$ cat config.mk
export PLATFORM = asap7
export DESIGN_NAME = alu_arb
export DESIGN_NICKNAME = d
export VERILOG_FILES = /design/src/rtl/alu_arb.sv
export SDC_FILE = /design/constraint.sdc
export NUM_CORES = 1
export LEC_CHECK = 0
export BUFFER_PORTS_ARGS = -buffer_cell BUFx3_ASAP7_75t_R
export CAP_MARGIN = 20
export CORE_MARGIN = 2.5
export CORE_UTILIZATION = 26
export CORNER = WC
export CTS_CLUSTER_DIAMETER = 8
export CTS_CLUSTER_SIZE = 30
export DETAILED_ROUTE_END_ITERATION = 10
export GPL_ROUTABILITY_DRIVEN = 0
export PLACE_DENSITY_LB_ADDON = 0.08
export SLEW_MARGIN = 20
export SYNTH_ARGS = -nofsm -noshare
export SYNTH_HDL_FRONTEND = slang
export SYNTH_SLANG_ARGS = --single-unit
$ cat constraint.sdc
# times in ps, capacitances in fF
create_clock -name clk -period 1097 [get_ports clk]
set_input_delay 219.4 -clock clk [delete_from_list [all_inputs] [get_ports clk]]
set_output_delay 219.4 -clock clk [all_outputs]
set_load 2 [all_outputs]
$ cat src/rtl/alu_arb.sv
// Two-requester arbiter sharing one combinational ALU, with a one-entry response buffer per requester.
// Define ALU_ARB_RR_EN for round-robin tie-breaking; the default build uses fixed priority (requester 0 wins).
module alu_arb (
   input  logic        clk,
   input  logic        rst_n,
   input  logic        req0_valid,
   output logic        req0_ready,
   input  logic        req0_op,
   input  logic        req0_op_imm,
   input  logic [2:0]  req0_funct3,
   input  logic [6:0]  req0_funct7,
   input  logic [31:0] req0_a,
   input  logic [31:0] req0_b,
   input  logic        req1_valid,
   output logic        req1_ready,
   input  logic        req1_op,
   input  logic        req1_op_imm,
   input  logic [2:0]  req1_funct3,
   input  logic [6:0]  req1_funct7,
   input  logic [31:0] req1_a,
   input  logic [31:0] req1_b,
   output logic        rsp0_valid,
   input  logic        rsp0_ready,
   output logic [31:0] rsp0_t,
   output logic        rsp1_valid,
   input  logic        rsp1_ready,
   output logic [31:0] rsp1_t,
   output logic        alu_op,
   output logic        alu_op_imm,
   output logic [2:0]  alu_funct3,
   output logic [6:0]  alu_funct7,
   output logic [31:0] alu_a,
   output logic [31:0] alu_b,
   input  logic [31:0] alu_t
);

   logic        elig0, elig1;
   logic        grant0, grant1;
   logic        rsp0_valid_q, rsp0_valid_d;
   logic        rsp1_valid_q, rsp1_valid_d;
   logic [31:0] rsp0_t_q, rsp0_t_d;
   logic [31:0] rsp1_t_q, rsp1_t_d;
`ifdef ALU_ARB_RR_EN
   logic        prio_q, prio_d;
`endif

   // A full buffer that drains this cycle can accept a new result without a bubble.
   // Grants are gated by rst_n so nothing handshakes while reset is held.
   always_comb begin
      elig0 = req0_valid & (~rsp0_valid_q | rsp0_ready);
      elig1 = req1_valid & (~rsp1_valid_q | rsp1_ready);
`ifdef ALU_ARB_RR_EN
      grant0 = rst_n & elig0 & (~elig1 | ~prio_q);
      grant1 = rst_n & elig1 & (~elig0 | prio_q);
`else
      grant0 = rst_n & elig0;
      grant1 = rst_n & elig1 & ~elig0;
`endif
   end

   always_comb begin
      alu_op     = 1'b0;
      alu_op_imm = 1'b0;
      alu_funct3 = 3'd0;
      alu_funct7 = 7'd0;
      alu_a      = 32'd0;
      alu_b      = 32'd0;
      if (grant0) begin
         alu_op     = req0_op;
         alu_op_imm = req0_op_imm;
         alu_funct3 = req0_funct3;
         alu_funct7 = req0_funct7;
         alu_a      = req0_a;
         alu_b      = req0_b;
      end else if (grant1) begin
         alu_op     = req1_op;
         alu_op_imm = req1_op_imm;
         alu_funct3 = req1_funct3;
         alu_funct7 = req1_funct7;
         alu_a      = req1_a;
         alu_b      = req1_b;
      end
   end

   always_comb begin
      rsp0_valid_d = grant0 | (rsp0_valid_q & ~rsp0_ready);
      rsp1_valid_d = grant1 | (rsp1_valid_q & ~rsp1_ready);
      rsp0_t_d     = grant0 ? alu_t : rsp0_t_q;
      rsp1_t_d     = grant1 ? alu_t : rsp1_t_q;
`ifdef ALU_ARB_RR_EN
      prio_d = prio_q;
      if (grant0)      prio_d = 1'b1;
      else if (grant1) prio_d = 1'b0;
`endif
   end

   always_ff @(posedge clk or negedge rst_n) begin
      if (!rst_n) begin
         rsp0_valid_q <= 1'b0;
         rsp1_valid_q <= 1'b0;
         rsp0_t_q     <= 32'd0;
         rsp1_t_q     <= 32'd0;
      end else begin
         rsp0_valid_q <= rsp0_valid_d;
         rsp1_valid_q <= rsp1_valid_d;
         rsp0_t_q     <= rsp0_t_d;
         rsp1_t_q     <= rsp1_t_d;
      end
   end

`ifdef ALU_ARB_RR_EN
   always_ff @(posedge clk or negedge rst_n) begin
      if (!rst_n) prio_q <= 1'b0;
      else        prio_q <= prio_d;
   end
`endif

   assign req0_ready = grant0;
   assign req1_ready = grant1;
   assign rsp0_valid = rsp0_valid_q;
   assign rsp1_valid = rsp1_valid_q;
   assign rsp0_t     = rsp0_t_q;
   assign rsp1_t     = rsp1_t_q;

endmodule
$ cat asap7_excerpts/config.mk
# Some lines of asap7/config.mk
# A value set with ?= is a default, which the design's own settings replace.
export DONT_USE_CELLS          = *x1p*_ASAP7* *xp*_ASAP7*
export DONT_USE_CELLS          += SDF* ICG*
export PLACE_DENSITY ?= 0.60
export MIN_ROUTING_LAYER       ?= M2
export MIN_CLK_ROUTING_LAYER   ?= M4
export MAX_ROUTING_LAYER       ?= M7
$ cat asap7_excerpts/tech.lef
# Some lines of asap7/lef/asap7_tech_1x_201209.lef
LAYER M2
  TYPE ROUTING ;
  DIRECTION HORIZONTAL ;
  WIDTH 0.018 ;
  PITCH 0.045 0.036 ;
END M2
LAYER M3
  TYPE ROUTING ;
  DIRECTION VERTICAL ;
  PITCH 0.036 ;
  WIDTH 0.018 ;
END M3
LAYER M4
  TYPE ROUTING ;
  DIRECTION HORIZONTAL ;
  PITCH 0.048 ;
  WIDTH 0.024 ;
END M4
LAYER M5
  TYPE ROUTING ;
  DIRECTION VERTICAL ;
  PITCH 0.048 ;
  WIDTH 0.024 ;
END M5
LAYER M6
  TYPE ROUTING ;
  DIRECTION HORIZONTAL ;
  PITCH 0.064 ;
  WIDTH 0.032 ;
END M6
LAYER M7
  TYPE ROUTING ;
  DIRECTION VERTICAL ;
  PITCH 0.064 ;
  WIDTH 0.032 ;
  TYPE ROUTING ;
  DIRECTION VERTICAL ;
END M7
# Some lines of asap7/lef/asap7sc7p5t_28_R_1x_220121a.lef
SITE asap7sc7p5t
  CLASS CORE ;
  SIZE 0.054 BY 0.270 ;
END asap7sc7p5t
$ cat asap7_excerpts/setRC.tcl
# Some lines of asap7/setRC.tcl
# kohm/um and fF/um, for estimates until the routed wires are extracted.
set_layer_rc -layer M2 -resistance 4.62311E-02 -capacitance 1.84542E-01
set_layer_rc -layer M3 -resistance 3.63251E-02 -capacitance 1.53955E-01
set_layer_rc -layer M4 -resistance 2.03083E-02 -capacitance 1.89434E-01
set_layer_rc -layer M5 -resistance 1.93005E-02 -capacitance 1.71593E-01
set_layer_rc -layer M6 -resistance 1.18619E-02 -capacitance 1.76146E-01
set_layer_rc -layer M7 -resistance 1.25311E-02 -capacitance 1.47030E-01
set_wire_rc -signal -resistance 3.23151E-02 -capacitance 1.73323E-01
set_wire_rc -clock -resistance 5.13971E-02 -capacitance 1.44549E-01
$ cat asap7_excerpts/cells.lib
/* Excerpt of the cell library that the flow read, with its values unchanged. Cells: for some kinds
   of gate, the type with the most total area after synthesis (run 1). It also covers part of the
   worst setup path after synthesis (run 1). Some of that path's arcs have their delay table, with
   only the index points near the path's slews and loads. Of an arc's conditions, only those that
   set its delay on the path are kept. The other tables are samples, cut to their first index
   points. Units and nominal conditions, the same in each file, are given once. Everything else is
   left out. */
/* asap7/lib/NLDM/asap7sc7p5t_AO_RVT_SS_nldm_211120.lib.gz */
library (asap7sc7p5t_AO_RVT_SS_nldm_211120) {
  delay_model : table_lookup;
  capacitive_load_unit (1,ff);
  leakage_power_unit : "1pW";
  time_unit : "1ps";
  voltage_unit : "1V";
  nom_temperature : 100;
  nom_voltage : 0.63;
  operating_conditions (PVT_0P63V_100C) {
    process : 1;
    temperature : 100;
    voltage : 0.63;
  }
  lu_table_template (delay_template_7x7_x1) {
    variable_1 : input_net_transition;
    variable_2 : total_output_net_capacitance;
  }
  cell (AO32x1_ASAP7_75t_R) {
    area : 0.11664;
    leakage_power () {
      value : 1602.66;
    }
    pin (Y) {
      direction : output;
      function : "(A1 * A2 * A3) + (B1 * B2)";
      timing () {
        related_pin : "B1";
        timing_sense : positive_unate;
        timing_type : combinational;
        when : "(A1 * A2 * !A3 * B2)";
        cell_fall (delay_template_7x7_x1) {
          index_1 ("10, 20");
          index_2 ("0.72, 1.44, 2.88");
          values ( \
            "43.5939, 48.8593, 57.5465", \
            "46.2675, 51.5442, 60.2453" \
          );
        }
      }
    }
    pin (A1) {
      direction : input;
      capacitance : 0.466978;
      rise_capacitance : 0.464106;
      fall_capacitance : 0.466978;
    }
    pin (A2) {
      direction : input;
      capacitance : 0.382854;
      rise_capacitance : 0.382854;
      fall_capacitance : 0.380172;
    }
    pin (A3) {
      direction : input;
      capacitance : 0.431154;
      rise_capacitance : 0.431154;
      fall_capacitance : 0.427334;
    }
    pin (B1) {
      direction : input;
      capacitance : 0.415392;
      rise_capacitance : 0.415392;
      fall_capacitance : 0.415157;
    }
    pin (B2) {
      direction : input;
      capacitance : 0.373094;
      rise_capacitance : 0.373094;
      fall_capacitance : 0.368904;
    }
  }
}
/* asap7/lib/NLDM/asap7sc7p5t_INVBUF_RVT_SS_nldm_220122.lib.gz */
library (asap7sc7p5t_INVBUF_RVT_SS_nldm_211120) {
  lu_table_template (delay_template_7x7_x1) {
    variable_1 : input_net_transition;
    variable_2 : total_output_net_capacitance;
  }
  cell (BUFx2_ASAP7_75t_R) {
    area : 0.0729;
    leakage_power () {
      value : 1885.9;
    }
    pin (Y) {
      direction : output;
      function : "A";
    }
    pin (A) {
      direction : input;
      capacitance : 0.5065;
      rise_capacitance : 0.5065;
      fall_capacitance : 0.506375;
    }
  }
  cell (BUFx3_ASAP7_75t_R) {
    area : 0.08748;
    pin (Y) {
      direction : output;
      function : "A";
      timing () {
        related_pin : "A";
        timing_sense : positive_unate;
        timing_type : combinational;
        cell_fall (delay_template_7x7_x1) {
          index_1 ("5, 10, 20, 40");
          index_2 ("1.44, 2.88");
          values ( \
            "24.8193, 28.1881", \
            "26.432, 29.8185", \
            "30.0864, 33.4763", \
            "37.0392, 40.4033" \
          );
        }
      }
    }
    pin (A) {
      direction : input;
      capacitance : 0.587707;
      rise_capacitance : 0.587656;
      fall_capacitance : 0.587707;
    }
  }
  cell (BUFx6f_ASAP7_75t_R) {
    area : 0.1458;
    pin (Y) {
      direction : output;
      function : "A";
      timing () {
        related_pin : "A";
        timing_sense : positive_unate;
        timing_type : combinational;
        cell_fall (delay_template_7x7_x1) {
          index_1 ("5, 10, 20, 40");
          index_2 ("2.88, 5.76, 11.52");
          values ( \
            "23.4347, 26.8166, 32.4494", \
            "25.3251, 28.6431, 34.2268", \
            "28.8082, 32.1925, 37.8381", \
            "35.6888, 39.0962, 44.7122" \
          );
        }
      }
    }
    pin (A) {
      direction : input;
      capacitance : 1.11924;
      rise_capacitance : 1.11924;
      fall_capacitance : 1.11802;
    }
  }
  cell (INVx1_ASAP7_75t_R) {
    area : 0.04374;
    leakage_power () {
      value : 707.158;
    }
    pin (Y) {
      direction : output;
      function : "!A";
    }
    pin (A) {
      direction : input;
      capacitance : 0.578766;
      rise_capacitance : 0.578766;
      fall_capacitance : 0.578112;
    }
  }
  cell (INVx3_ASAP7_75t_R) {
    area : 0.0729;
    pin (Y) {
      direction : output;
      function : "!A";
      timing () {
        related_pin : "A";
        timing_sense : negative_unate;
        timing_type : combinational;
        cell_fall (delay_template_7x7_x1) {
          index_1 ("40, 80");
          index_2 ("1.44, 2.88, 5.76");
          values ( \
            "14.9617, 19.5175, 26.2252", \
            "19.9924, 26.2912, 36.0137" \
          );
        }
      }
    }
    pin (A) {
      direction : input;
      capacitance : 1.64217;
      rise_capacitance : 1.64217;
      fall_capacitance : 1.6398;
    }
  }
}
/* asap7/lib/NLDM/asap7sc7p5t_OA_RVT_SS_nldm_211120.lib.gz */
library (asap7sc7p5t_OA_RVT_SS_nldm_211120) {
  lu_table_template (delay_template_7x7_x1) {
    variable_1 : input_net_transition;
    variable_2 : total_output_net_capacitance;
  }
  cell (OA211x2_ASAP7_75t_R) {
    area : 0.11664;
    pin (Y) {
      direction : output;
      function : "(A1 * B * C) + (A2 * B * C)";
      timing () {
        related_pin : "C";
        timing_sense : positive_unate;
        timing_type : combinational;
        when : "(A1 * !A2 * B)";
        cell_fall (delay_template_7x7_x1) {
          index_1 ("5, 10");
          index_2 ("1.44, 2.88, 5.76");
          values ( \
            "55.1068, 61.6005, 71.7282", \
            "56.6431, 63.1459, 73.2925" \
          );
        }
      }
    }
    pin (A1) {
      direction : input;
      capacitance : 0.452518;
      rise_capacitance : 0.450054;
      fall_capacitance : 0.452518;
    }
    pin (A2) {
      direction : input;
      capacitance : 0.481403;
      rise_capacitance : 0.481403;
      fall_capacitance : 0.480953;
    }
    pin (B) {
      direction : input;
      capacitance : 0.364942;
      rise_capacitance : 0.364942;
      fall_capacitance : 0.359935;
    }
    pin (C) {
      direction : input;
      capacitance : 0.375156;
      rise_capacitance : 0.375156;
      fall_capacitance : 0.368269;
    }
  }
}
/* asap7/lib/NLDM/asap7sc7p5t_SEQ_RVT_SS_nldm_220123.lib */
library (asap7sc7p5t_SEQ_RVT_SS_nldm_220123) {
  power_lut_template (passive_power_template_7x1) {
    variable_1 : input_transition_time;
  }
  cell (DFFASRHQNx1_ASAP7_75t_R) {
    area : 0.37908;
    leakage_power () {
      value : 4004.39;
    }
    pin (QN) {
      direction : output;
      function : "IQN";
    }
    pin (CLK) {
      direction : input;
      capacitance : 0.433982;
      rise_capacitance : 0.433982;
      fall_capacitance : 0.433396;
      internal_power () {
        when : "(!D * !RESETN * !SETN * !QN)";
        rise_power (passive_power_template_7x1) {
          index_1 ("5, 10");
          values ( \
            "0.212268, 0.210696" \
          );
        }
      }
    }
    pin (D) {
      direction : input;
      capacitance : 0.527811;
      rise_capacitance : 0.527811;
      fall_capacitance : 0.521693;
    }
    pin (RESETN) {
      direction : input;
      capacitance : 0.704025;
      rise_capacitance : 0.704025;
      fall_capacitance : 0.701066;
    }
    pin (SETN) {
      direction : input;
      capacitance : 1.02641;
      rise_capacitance : 1.02641;
      fall_capacitance : 1.0259;
    }
    ff (IQN,IQNN) {
      clear : "!SETN";
      clocked_on : "CLK";
      next_state : "!D";
      preset : "!RESETN";
    }
  }
}
/* asap7/lib/NLDM/asap7sc7p5t_SIMPLE_RVT_SS_nldm_211120.lib.gz */
library (asap7sc7p5t_SIMPLE_RVT_SS_nldm_211120) {
  lu_table_template (delay_template_7x7_x1) {
    variable_1 : input_net_transition;
    variable_2 : total_output_net_capacitance;
  }
  cell (NAND2x2_ASAP7_75t_R) {
    area : 0.1458;
    pin (Y) {
      direction : output;
      function : "(!A) + (!B)";
      timing () {
        related_pin : "B";
        timing_sense : negative_unate;
        timing_type : combinational;
        cell_rise (delay_template_7x7_x1) {
          index_1 ("20, 40");
          index_2 ("2.88, 5.76, 11.52");
          values ( \
            "22.496, 32.0957, 50.7864", \
            "29.5775, 39.4848, 58.0699" \
          );
        }
      }
    }
    pin (A) {
      direction : input;
      capacitance : 1.79122;
      rise_capacitance : 1.79122;
      fall_capacitance : 1.73033;
    }
    pin (B) {
      direction : input;
      capacitance : 1.91095;
      rise_capacitance : 1.91095;
      fall_capacitance : 1.90864;
    }
  }
}
# Use of the excerpt's cells after synthesis (run 1)

Cells by type:

| cell            | number | total area (um^2) |
|---|---|---|
| DFFASRHQNx1     | 66     | 25.019 |
| AO32x1          | 76     | 8.865 |
| BUFx2           | 81     | 5.905 |
| INVx1           | 67     | 2.931 |
| BUFx3           | 30     | 2.624 |
| BUFx6f          | 3      | 0.437 |
| NAND2x2         | 1      | 0.146 |
| OA211x2         | 1      | 0.117 |
| INVx3           | 1      | 0.073 |
| other types (9) | 135    | 12.072 |
| all cells       | 461    | 58.189 |

# Worst setup path after synthesis (run 1), arc by arc

No wires, ideal clock.

Path kind: in2out
Input arrival: 219.4 ps

Arcs:

| cell    | arc     | edge in and out | input transition (ps) | output load (fF) | arc delay (ps) | arrival at the output (ps) |
|---|---|---|---|---|---|---|
| OA211x2 | C to Y  | fall to fall    | 0.0                   | 4.43             | 65.5           | 284.9 |
| NAND2x2 | B to Y  | fall to rise    | 39.3                  | 4.75             | 35.7           | 320.6 |
| INVx3   | A to Y  | rise to fall    | 51.5                  | 3.14             | 22.2           | 342.8 |
| BUFx6f  | A to Y  | fall to fall    | 22.9                  | 7.32             | 34.7           | 377.5 |
| BUFx6f  | A to Y  | fall to fall    | 19.7                  | 4.15             | 30.2           | 407.7 |
| AO32x1  | B1 to Y | fall to fall    | 14.4                  | 0.59             | 43.8           | 451.5 |
| BUFx3   | A to Y  | fall to fall    | 17.4                  | 2.00             | 30.5           | 482.0 |

Arrival: 482.0 ps
Required time: 877.6 ps
Slack: 395.6 ps

==> metrics.yaml, run 1 <==
logic_synthesis:
  yosysWarnings: 1
  synth.largest_area_cell: "DFFASRHQNx1"
  syn_area_per_cell_sq_um: 0.126
  yosysUniqueCellTypes: 18
  synthCells: 461
  synth_seq_cells: 66
  synthTopCellsByArea: "DFFASRHQNx1, AO32x1, BUFx2"
  yosysTopAreaCellShare: 0.430
  yosysSeqAreaShare: 0.430
  synth_area_sq_um: 58.2
drt:
  wl_m3_um: 1010
  wl_per_cell_um: 3.00
  wl_m2_um: 865
  vias: 5824
  wirelength_um: 2630
  dr_wl_m4_um: 500
  drc: 0
  drtIter0Drc: 207
  ant_nets: 0
  drt-pass1-iter-count: 4
  viasPerCell: 6.66
layout:
  final_net_count: 952
  fillCellCount: 1109
  syn_to_final_growth_pct: 49.3
  final_area_sq_um: 86.9
  final_core_util: 0.400
  diodes: 0
  drive_gt1_frac: 0.515
timing:
  setup_viol: 0
  grt_setup_unrepaired: "false"
  max_slew_margin: 0.243
  setup_tns_ps: 0
  fin_crit_ps: 958
  finalHoldViolCount: 0
  worstMarginPinSlew_ps: 242
  skew_ps: 4.72
  drv_slew: 0
  fin_hold_ws_ps: 92.8
  post-route-period-util: 0.873
  max_freq_mhz: 1040
clock_tree:
  clkTransAtPathRegs_ps: 31
  root_buffer: "BUFx4"
  cts_resized: 0
  cts_inserted_buffers: 9
  htreeDepth: 3
  cts_hold_buffers: 0
  clock_latency_ps: 89
  cts_sinks: 66
  clockBufferDepth: 2
  post-cts-setup-buffers: 0
  cts_tree: "done"
floorplanning:
  core_area_sq_um: 217
  dieArea_sq_um: 398
  die_width_um: 20.0
  rows: 54
  fp.dieH_um: 20.0
  start_util: 0.268
  io_pins: 334
run_status:
  status: "completed"
global_route:
  grt_max_degree: 87
  grt_pass1_wl_um: 3710
  grt_pass1_vias: 5382
  grt_usage: 0.0761
  grt_remaining_overflow: 0
min_path:
  hold_depth: 1
  whs_endpoint: "rsp1_valid$_DFF_PN0_"
  min-delay-path-class: "reg2reg"
  min_from: "rsp1_valid$_DFF_PN0_"
worst_setup_path:
  cp_data_arrival_time_ps: 738
  reg2reg_slack_ps: 584
  startpoint_type: "input port"
  required_ps: 878
  reg2reg_from: "rsp1_valid$_DFF_PN0_"
  crit_fanout: 77
  reg2reg_depth: 4
  rr_endpoint: "rsp1_t[31]$_DFFE_PN0P_"
  critPathKind: "in2out"
  end_kind: "output pin"
power:
  p_leak_nw: 1050
  cellPowerDensity_mw_per_mm2: 2130
  totalPowerFinal_uw: 185
  max-vdd-ir-drop_mv: 0.571
place:
  dp_hpwl_um: 2100
  postPlaceCellArea_sq_um: 84.6
  port_buffers: 333
flow_run:
  cap_violations: 0
[through the flow]
step                      setup WS (ps)  cells
after floorplan                     396    526
final                               139    875
after global placement              179    857
after detailed placement            167    857
after CTS                           168    873
after global routing                123    875
[how the worst max path moves through the flow]
stage          startpoint         to  slack [ps]  cells after the start
2_1_floorplan       rst_n  alu_a[10]         396                      7
3_3_place_gp        rst_n  alu_a[27]         179                      6
3_5_place_dp        rst_n   alu_a[0]         167                      6
4_1_cts             rst_n   alu_a[0]         168                      6
5_1_grt             rst_n   alu_a[0]         123                      6
6_report            rst_n   alu_a[0]         139                      6
[where the power goes]
group | switching [mW] | internal (mW) | total (mW)
Clock | 0.0200 | 0.0248 | 0.0448
Combinational | 0.0365 | 0.0410 | 0.0783
Sequential | 0.00297 | 0.0591 | 0.0622
[final cells by class]
class                      instances  area [sq um]  area share
tap                              108          3.15      0.0362
sequential                        66          25.0       0.288
multi-input combinational        211          20.9       0.240
inverter                          68          3.02      0.0347
clock inverter                     2         0.160     0.00185
timing repair buffer             340          29.9       0.345
tie                               66          2.89      0.0332
clock buffer                      14          1.81      0.0208
[layer usage]
layer | global-route usage | vias up | part of all wire
M4 | 0.0699 | 163 | 0.19
M1 | - | 2068 | -
M3 | 0.123 | 514 | 0.38
M5 | 0.0458 | 0 | 0.098
M2 | 0.143 | 3079 | 0.33
M7 | 0 | - | 0
M6 | 0 | 0 | 0
[critical path, cell delays in order]
cell	delay [ps]
BUFx5	59
OA211x2	154
NAND2x2	47
INVx3	80
AO32x1	84
BUFx3	34
[logic make-up (layout without fill, tap and decap cells)]
kind of cell,count (synthesis),after routing,synth area share
buffers and inverters,183,424,0.210
flip-flops,66,66,0.430
other,1,66,0.000752
AO/OA/AOI/OAI,146,146,0.260
AND/OR/NAND/NOR,65,65,0.0987
[flip-flops by register name, indices dropped and copies added (netlist names)]
signal      count
rsp1_valid      1
rsp0_t         32
rsp1_t         32
rsp0_valid      1
[cells in the final DEF, fill, tap and decap left out, types with 2 or more instances in the layout]
master and n:
AND3x1 31, INVx3 2, OAI21x1 3, AND2x2 31, AO32x1 76, OA21x2 3, BUFx2 5, BUFx6f 2
AO21x1 63, TIEHIx1 66, DFFASRHQNx1 66, BUFx4 9, BUFx10 5, BUFx3 332, INVx1 66
[Yosys cell counts (all sizes together)]
library cell  number
AND3              31
BUF              115
DFFASRHQN         66
AO32              76
INV               68
AO21              63
NAND2              2
OAI21              3
TIEHI              1
AND2              31
OA211              1
OA21               3
OR2                1
No activity file was read; power rests on OpenSTA's default activity.
==> run 2, diff against run 1 <==
--- a/config.mk
+++ b/config.mk
@@ -14,7 +14,7 @@
 export CTS_CLUSTER_SIZE = 30
 export DETAILED_ROUTE_END_ITERATION = 10
 export GPL_ROUTABILITY_DRIVEN = 0
-export PLACE_DENSITY_LB_ADDON = 0.08
+export PLACE_DENSITY = 0.59
 export SLEW_MARGIN = 20
 export SYNTH_ARGS = -nofsm -noshare
 export SYNTH_HDL_FRONTEND = slang
==> run 2 against run 1 <==
Against the previous run: worst setup slack improved by 68 ps; sequential share of layout area decreased by 0.10 points; worst hold slack got worse by 4.4 ps; clock skew increased by 0.29 ps; non-clock buffer count increased by 3; combinational power increased by 0.5%; register-to-register slack got worse by 52 ps; die area unchanged; maximum frequency increased by 7.6%; sequential cell count unchanged; critical endpoint is now alu_a[24].
==> metrics.yaml, run 2 (synthesized netlist as in run 1, its figures left out) <==
power:
  cellPowerDensity_mw_per_mm2: 2060  # -3.3%
  max-vdd-ir-drop_mv: 0.563  # -1.4%
  p_leak_nw: 1060  # +0.57%
place:
  port_buffers: 333  # unchanged
  dp_cells: 860  # +0.35%
  dp_hpwl_um: 2150  # +2.0%
  dp_slack_ps: 218  # +50.9 ps
timing:
  post-route-period-util: 0.811  # -0.0619
  finalHoldViolCount: 0  # unchanged
  fin_hold_ws_ps: 88.4  # -4.44 ps
  setup_tns_ps: 0  # unchanged
  setup_viol: 0  # unchanged
  skew_ps: 5.01  # +0.292 ps
  worstMarginPinSlew_ps: 225  # -17.1 ps
  max_slew_margin: 0.297  # +0.0536
  fin_crit_ps: 890  # -67.9 ps
  max_freq_mhz: 1120  # +7.6%
  grt_setup_unrepaired: "false"
  finalWorstSetupSlack_ps: 207  # +67.9 ps
  drv_slew: 0  # unchanged
clock_tree:
  cts_inserted_buffers: 9  # unchanged
  cts_hold_buffers: 0  # unchanged
  root_buffer: "BUFx4"
  cts_resized: 0  # unchanged
  post-cts-setup-buffers: 0  # unchanged
  cts_tree: "done"
  clkTransAtPathRegs_ps: 34  # +3 ps
  htreeDepth: 3  # unchanged
  cts_sinks: 66  # unchanged
  clock_latency_ps: 90  # about the same
  clockBufferDepth: 2  # unchanged
worst_setup_path:
  rr_endpoint: "rsp0_t[2]$_DFFE_PN0P_"
  reg2reg_depth: 6  # +2
  critPathBufInv: 4  # +1
  reg2reg_slack_ps: 532  # -52 ps
  reg2reg_from: "rsp0_valid$_DFF_PN0_"
  path_cells: "BUFx5 > OA211x2 > NAND2x2 > INVx3 > BUFx2 > AO32x1 > BUFx3"
  critPathKind: "in2out"
  required_ps: 878  # about the same
  max_stage_delay_ps: 96  # -58 ps
  path_delay_family: "buffers and inverters"
  startpoint_type: "input port"
  slowest_stage: "OA211x2"
  cp_data_arrival_time_ps: 670  # -68 ps
  crit_fanout: 57  # -26%
  end_kind: "output pin"
drt:
  viasPerCell: 6.51  # -2.1%
  wirelength_um: 2640  # +0.30%
  drt-pass1-iter-count: 4  # unchanged
  wl_per_cell_um: 3.00  # about the same
  ant_nets: 0  # unchanged
  vias: 5720  # -1.8%
  drtIter0Drc: 299  # +44%
  drc: 0  # unchanged
global_route:
  grt_pass1_vias: 5067  # -5.9%
  grt_usage: 0.0758  # -0.000348
  grt_pass1_wl_um: 3660  # -1.2%
  top_usage_layer: "M2"
  use_m2: 0.139  # -0.00348
  gr-usage-m4: 0.0943  # +0.0243
  grt_remaining_overflow: 0  # unchanged
  m3_usage: 0.114  # -0.00906
  grt_max_degree: 96  # +10%
layout:
  drive_gt1_frac: 0.517  # +0.00189
  syn_to_final_growth_pct: 49.8
  layout_commonest_cell: "BUFx3"
  fillCellCount: 1109  # unchanged
  diodes: 0  # unchanged
  final_cells: 878  # +0.34%
  final_net_count: 955  # +0.32%
  final_core_util: 0.401  # +0.00141
  final_cell_mix: "BUFx3, AO32x1, INVx1, DFFASRHQNx1, TIEHIx1"
floorplanning:
  start_util: 0.268  # unchanged
  io_pins: 334  # unchanged
  dieArea_sq_um: 398  # unchanged
  die_width_um: 20.0  # unchanged
  core_area_sq_um: 217  # unchanged
  fp.dieH_um: 20.0  # unchanged
  rows: 54  # unchanged
flow_run:
  cap_violations: 0  # unchanged
min_path:
  min-delay-path-class: "reg2reg"
  whs_endpoint: "rsp1_valid$_DFF_PN0_"
  min_from: "rsp1_valid$_DFF_PN0_"
  hold_depth: 1  # unchanged
run_status:
  status: "completed"
## run 2: cell types whose count changed in the layout (fill, tap and decap cells not counted), sizes merged
cell  change
INV       +3
## run 2: layout make-up
class | count | area, sq um | area share
tie | 66 | 2.89 | 0.0331
timing repair buffer | 343 | 30.6 | 0.351
inverter | 68 | 3.02 | 0.0346
clock buffer | 11 | 1.20 | 0.0137
tap | 108 | 3.15 | 0.0361
clock inverter | 5 | 0.452 | 0.00518
sequential | 66 | 25.0 | 0.287
multi-input combinational | 211 | 20.9 | 0.240
## run 2: worst max-delay path by stage
stage,cells after the start,end,slack [ps],from
after floorplan,7,alu_a[10],396,rst_n
after global routing,7,alu_a[24],187,rst_n
after global placement,7,alu_funct3[0],220,rst_n
final,7,alu_a[24],207,rst_n
after detailed placement,7,alu_funct3[2],218,rst_n
after CTS,7,alu_funct3[2],218,rst_n
## run 2: worst register-to-register path, stage delays in order (launching register included)
cell         delay [ps]
DFFASRHQNx1         113
OA21x2              126
NAND2x1              64
INVx2                26
BUFx2               103
OR2x2                75
OA21x2               32
## run 2: power by group
part           leakage, nW  switching, mW  internal [mW]
Combinational          881         0.0365         0.0413
Clock                 27.5         0.0219         0.0172
Sequential             152        0.00302         0.0590
Total                 1060         0.0614          0.118
## run 2: per-layer routing
metal	part of all wire	vias up	wire length, um
M4	0.26	113	679
M3	0.36	536	943
M5	0.072	2	190
M7	0	-	0
M1	-	2074	-
M2	0.31	2995	821
M6	0	0	0
## run 2: stage by stage
stage	power, mW	instance area [sq um]
finish	0.180	87.2
global route	0.187	87.2
CTS	0.181	86.4
detailed placement	0.142	84.8
global placement	0.143	84.8
floorplan	0.106	61.0
==> run 3, diff against run 2 <==
--- a/config.mk
+++ b/config.mk
@@ -14,7 +14,7 @@
 export CTS_CLUSTER_SIZE = 30
 export DETAILED_ROUTE_END_ITERATION = 10
 export GPL_ROUTABILITY_DRIVEN = 0
-export PLACE_DENSITY = 0.59
+export PLACE_DENSITY = 0.61
 export SLEW_MARGIN = 20
 export SYNTH_ARGS = -nofsm -noshare
 export SYNTH_HDL_FRONTEND = slang
==> constraint.sdc (replaced) <==
# times in ps, capacitances in fF
create_clock -name clk -period 800 [get_ports clk]
set_input_delay 160 -clock clk [delete_from_list [all_inputs] [get_ports clk]]
set_output_delay 160 -clock clk [all_outputs]
set_load 2 [all_outputs]
==> run 3 against run 2 <==
Against the previous run: count of clock-buffer cells in the layout unchanged; combinational power up 37%; sequential cell count unchanged; non-clock buffer count up 3; critical path depth unchanged; total power up 37%; cell area up 0.84%; via count up 1.0%; critical path type is now reg2out; critical endpoint is now alu_b[12]; largest power group unchanged.
==> metrics.yaml, run 3 (synthesized netlist as in run 1, its figures left out) <==
run_status:
  status: "completed"
worst_setup_path:
  cpMostUsedCell: "BUFx12f"
  required_ps: 640  # -238 ps
  rr_endpoint: "rsp0_t[2]$_DFFE_PN0P_"
  end_kind: "output pin"
  cp_data_arrival_time_ps: 503  # -167 ps
  reg2reg_slack_ps: 317  # -215 ps
  critPathLaunch: "rsp1_valid$_DFF_PN0_"
  slowest_stage: "DFFASRHQNx1"
  startpoint_type: "flip-flop"
  max_stage_delay_ps: 114  # +19 ps
  critPathKind: "reg2out"
  crit_fanout: 38  # -33%
  crit_end: "alu_b[12]"
  reg2reg_from: "rsp0_valid$_DFF_PN0_"
  path_cells: "OA211x2 > NAND2x2 > INVx3 > BUFx12f > BUFx12f > AO32x1 > BUFx3"
  reg2reg_depth: 4  # -2
flow_run:
  cap_violations: 0  # unchanged
layout:
  final_area_sq_um: 87.9  # +0.84%
  final_cell_mix: "BUFx3, AO32x1, INVx1, DFFASRHQNx1, TIEHIx1"
  drive_gt1_frac: 0.519  # +0.00187
  final_net_count: 958  # +0.31%
  diodes: 0  # unchanged
  multi_input_area_sq_um: 20.9  # unchanged
  seq_area_sq_um: 25.0  # unchanged
  fillCellCount: 1075  # -3.1%
  syn_to_final_growth_pct: 51.1
  layout_commonest_cell: "BUFx3"
clock_tree:
  clock_latency_ps: 91  # about the same
  cts_resized: 0  # unchanged
  clockBufferDepth: 2  # unchanged
  cts_hold_buffers: 0  # unchanged
  cts_tree: "done"
  htreeDepth: 3  # unchanged
  clkTransAtPathRegs_ps: 35  # about the same
  cts_sinks: 66  # unchanged
  post-cts-setup-buffers: 0  # unchanged
  cts_inserted_buffers: 9  # unchanged
  root_buffer: "BUFx4"
place:
  postPlaceCellArea_sq_um: 84.9  # +0.17%
  dp_hpwl_um: 2060  # -4.0%
  port_buffers: 333  # unchanged
  dp_slack_ps: 150  # -68.2 ps
timing:
  drv_slew: 0  # unchanged
  finalWorstSetupSlack_ps: 137  # -70.4 ps
  worstMarginPinSlew_ps: 207  # -18.4 ps
  setup_viol: 0  # unchanged
  finalHoldViolCount: 0  # unchanged
  fin_crit_ps: 663
  post-route-period-util: 0.829
  skew_ps: 6.01  # +0.996 ps
  grt_setup_unrepaired: "false"
  setup_tns_ps: 0  # unchanged
  max_freq_mhz: 1510
  max_slew_margin: 0.354  # +0.0576
min_path:
  hold_depth: 2  # +1
  min-delay-path-class: "in2reg"
drt:
  wirelength_um: 2530  # -3.9%
  vias: 5780  # +1.0%
  ant_nets: 0  # unchanged
  drt-pass1-iter-count: 5  # +1
  wl_per_cell_um: 2.87  # -4.3%
  viasPerCell: 6.56  # +0.70%
  drtIter0Drc: 207  # -31%
  drc: 0  # unchanged
global_route:
  grt_pass1_vias: 4982  # -1.7%
  grt_pass1_wl_um: 3500  # -4.4%
  grt_remaining_overflow: 0  # unchanged
  grt_usage: 0.0724  # -0.00341
  grt_max_degree: 119  # +24%
floorplanning:
  die_width_um: 20.0  # unchanged
  core_area_sq_um: 217  # unchanged
  io_pins: 334  # unchanged
  start_util: 0.268  # unchanged
  rows: 54  # unchanged
  fp.dieH_um: 20.0  # unchanged
  dieArea_sq_um: 398  # unchanged
power:
  cellPowerDensity_mw_per_mm2: 2800  # +35%
  p_int_uw: 161  # +37%
  clkPwrFrac: 0.213  # -0.004
  totalPowerFinal_uw: 246  # +37%
  power_frac_seq: 0.347  # about the same
  p_switching_uw: 84.0  # +37%
  p_leak_nw: 1080  # +1.8%
  pwr-share-comb: 0.440  # +0.003
  swShare: 0.342  # +0.000730
  max-vdd-ir-drop_mv: 0.655  # +16%
-- run 3: cell types whose count changed in the layout (fill, tap and decap cells not counted), sizes merged --
| cell | before | now |
|---|---|---|
| BUF | 354 | 357 |
| CKINVDC | 0 | 1 |
| INV | 73 | 72 |
-- run 3: layout make-up --
class                      count  share of cell area
sequential                    66               0.285
multi-input combinational    211               0.238
timing repair buffer         346               0.354
clock buffer                  11              0.0133
tie                           66              0.0328
inverter                      68              0.0343
clock inverter                 5             0.00746
tap                          108              0.0358
-- run 3: critical path: cells and delay by family (launching register included) --
family                 cells  cell delay (ps)
and+or+nand+nor            1               25
AOI/OAI and AO/OA          2              122
DFF                        1              114
buffers and inverters      4              133
-- run 3: power by group through the flow --
| stage | combinational, mW | clock (mW) | sequential (mW) |
|---|---|---|---|
| 4_1_cts | 0.108 | 0.0529 | 0.0855 |
| 3_5_place_dp | 0.108 | 0 | 0.0871 |
| 3_3_place_gp | 0.108 | 0 | 0.0868 |
| 2_1_floorplan | 0.0590 | 0 | 0.0865 |
| 5_1_grt | 0.114 | 0.0557 | 0.0860 |
| 6_report | 0.108 | 0.0524 | 0.0854 |
-- run 3: how the worst min path moves through the flow --
| stage | end | from |
|---|---|---|
| 3_5_place_dp | rsp1_valid$_DFF_PN0_ | rsp1_valid$_DFF_PN0_ |
| 2_1_floorplan | rsp1_valid$_DFF_PN0_ | rsp1_valid$_DFF_PN0_ |
| 4_1_cts | rsp1_valid$_DFF_PN0_ | rsp1_ready |
| 3_3_place_gp | rsp1_valid$_DFF_PN0_ | rsp1_valid$_DFF_PN0_ |
| 6_report | rsp1_valid$_DFF_PN0_ | rsp1_ready |
| 5_1_grt | rsp1_valid$_DFF_PN0_ | rsp1_ready |
-- run 3: through the flow --
step | util | cells | hold slack, ps
after detailed placement | 0.391 | 861 | 94.7
after global placement | 0.391 | 861 | 94.7
after floorplan | - | 526 | 83.5
after CTS | 0.399 | 877 | 74.3
after global routing | 0.405 | 881 | 68.7
final | 0.405 | 881 | 75.8
-- run 3: layer usage --
layer  global-route usage  wire length, um  vias up
M1                      -                -     2080
M2                  0.139              829     2995
M3                  0.109              927      575
M4                 0.0825              580      130
M5                 0.0350              195        0
M6                      0                0        0
M7                      0                0        -
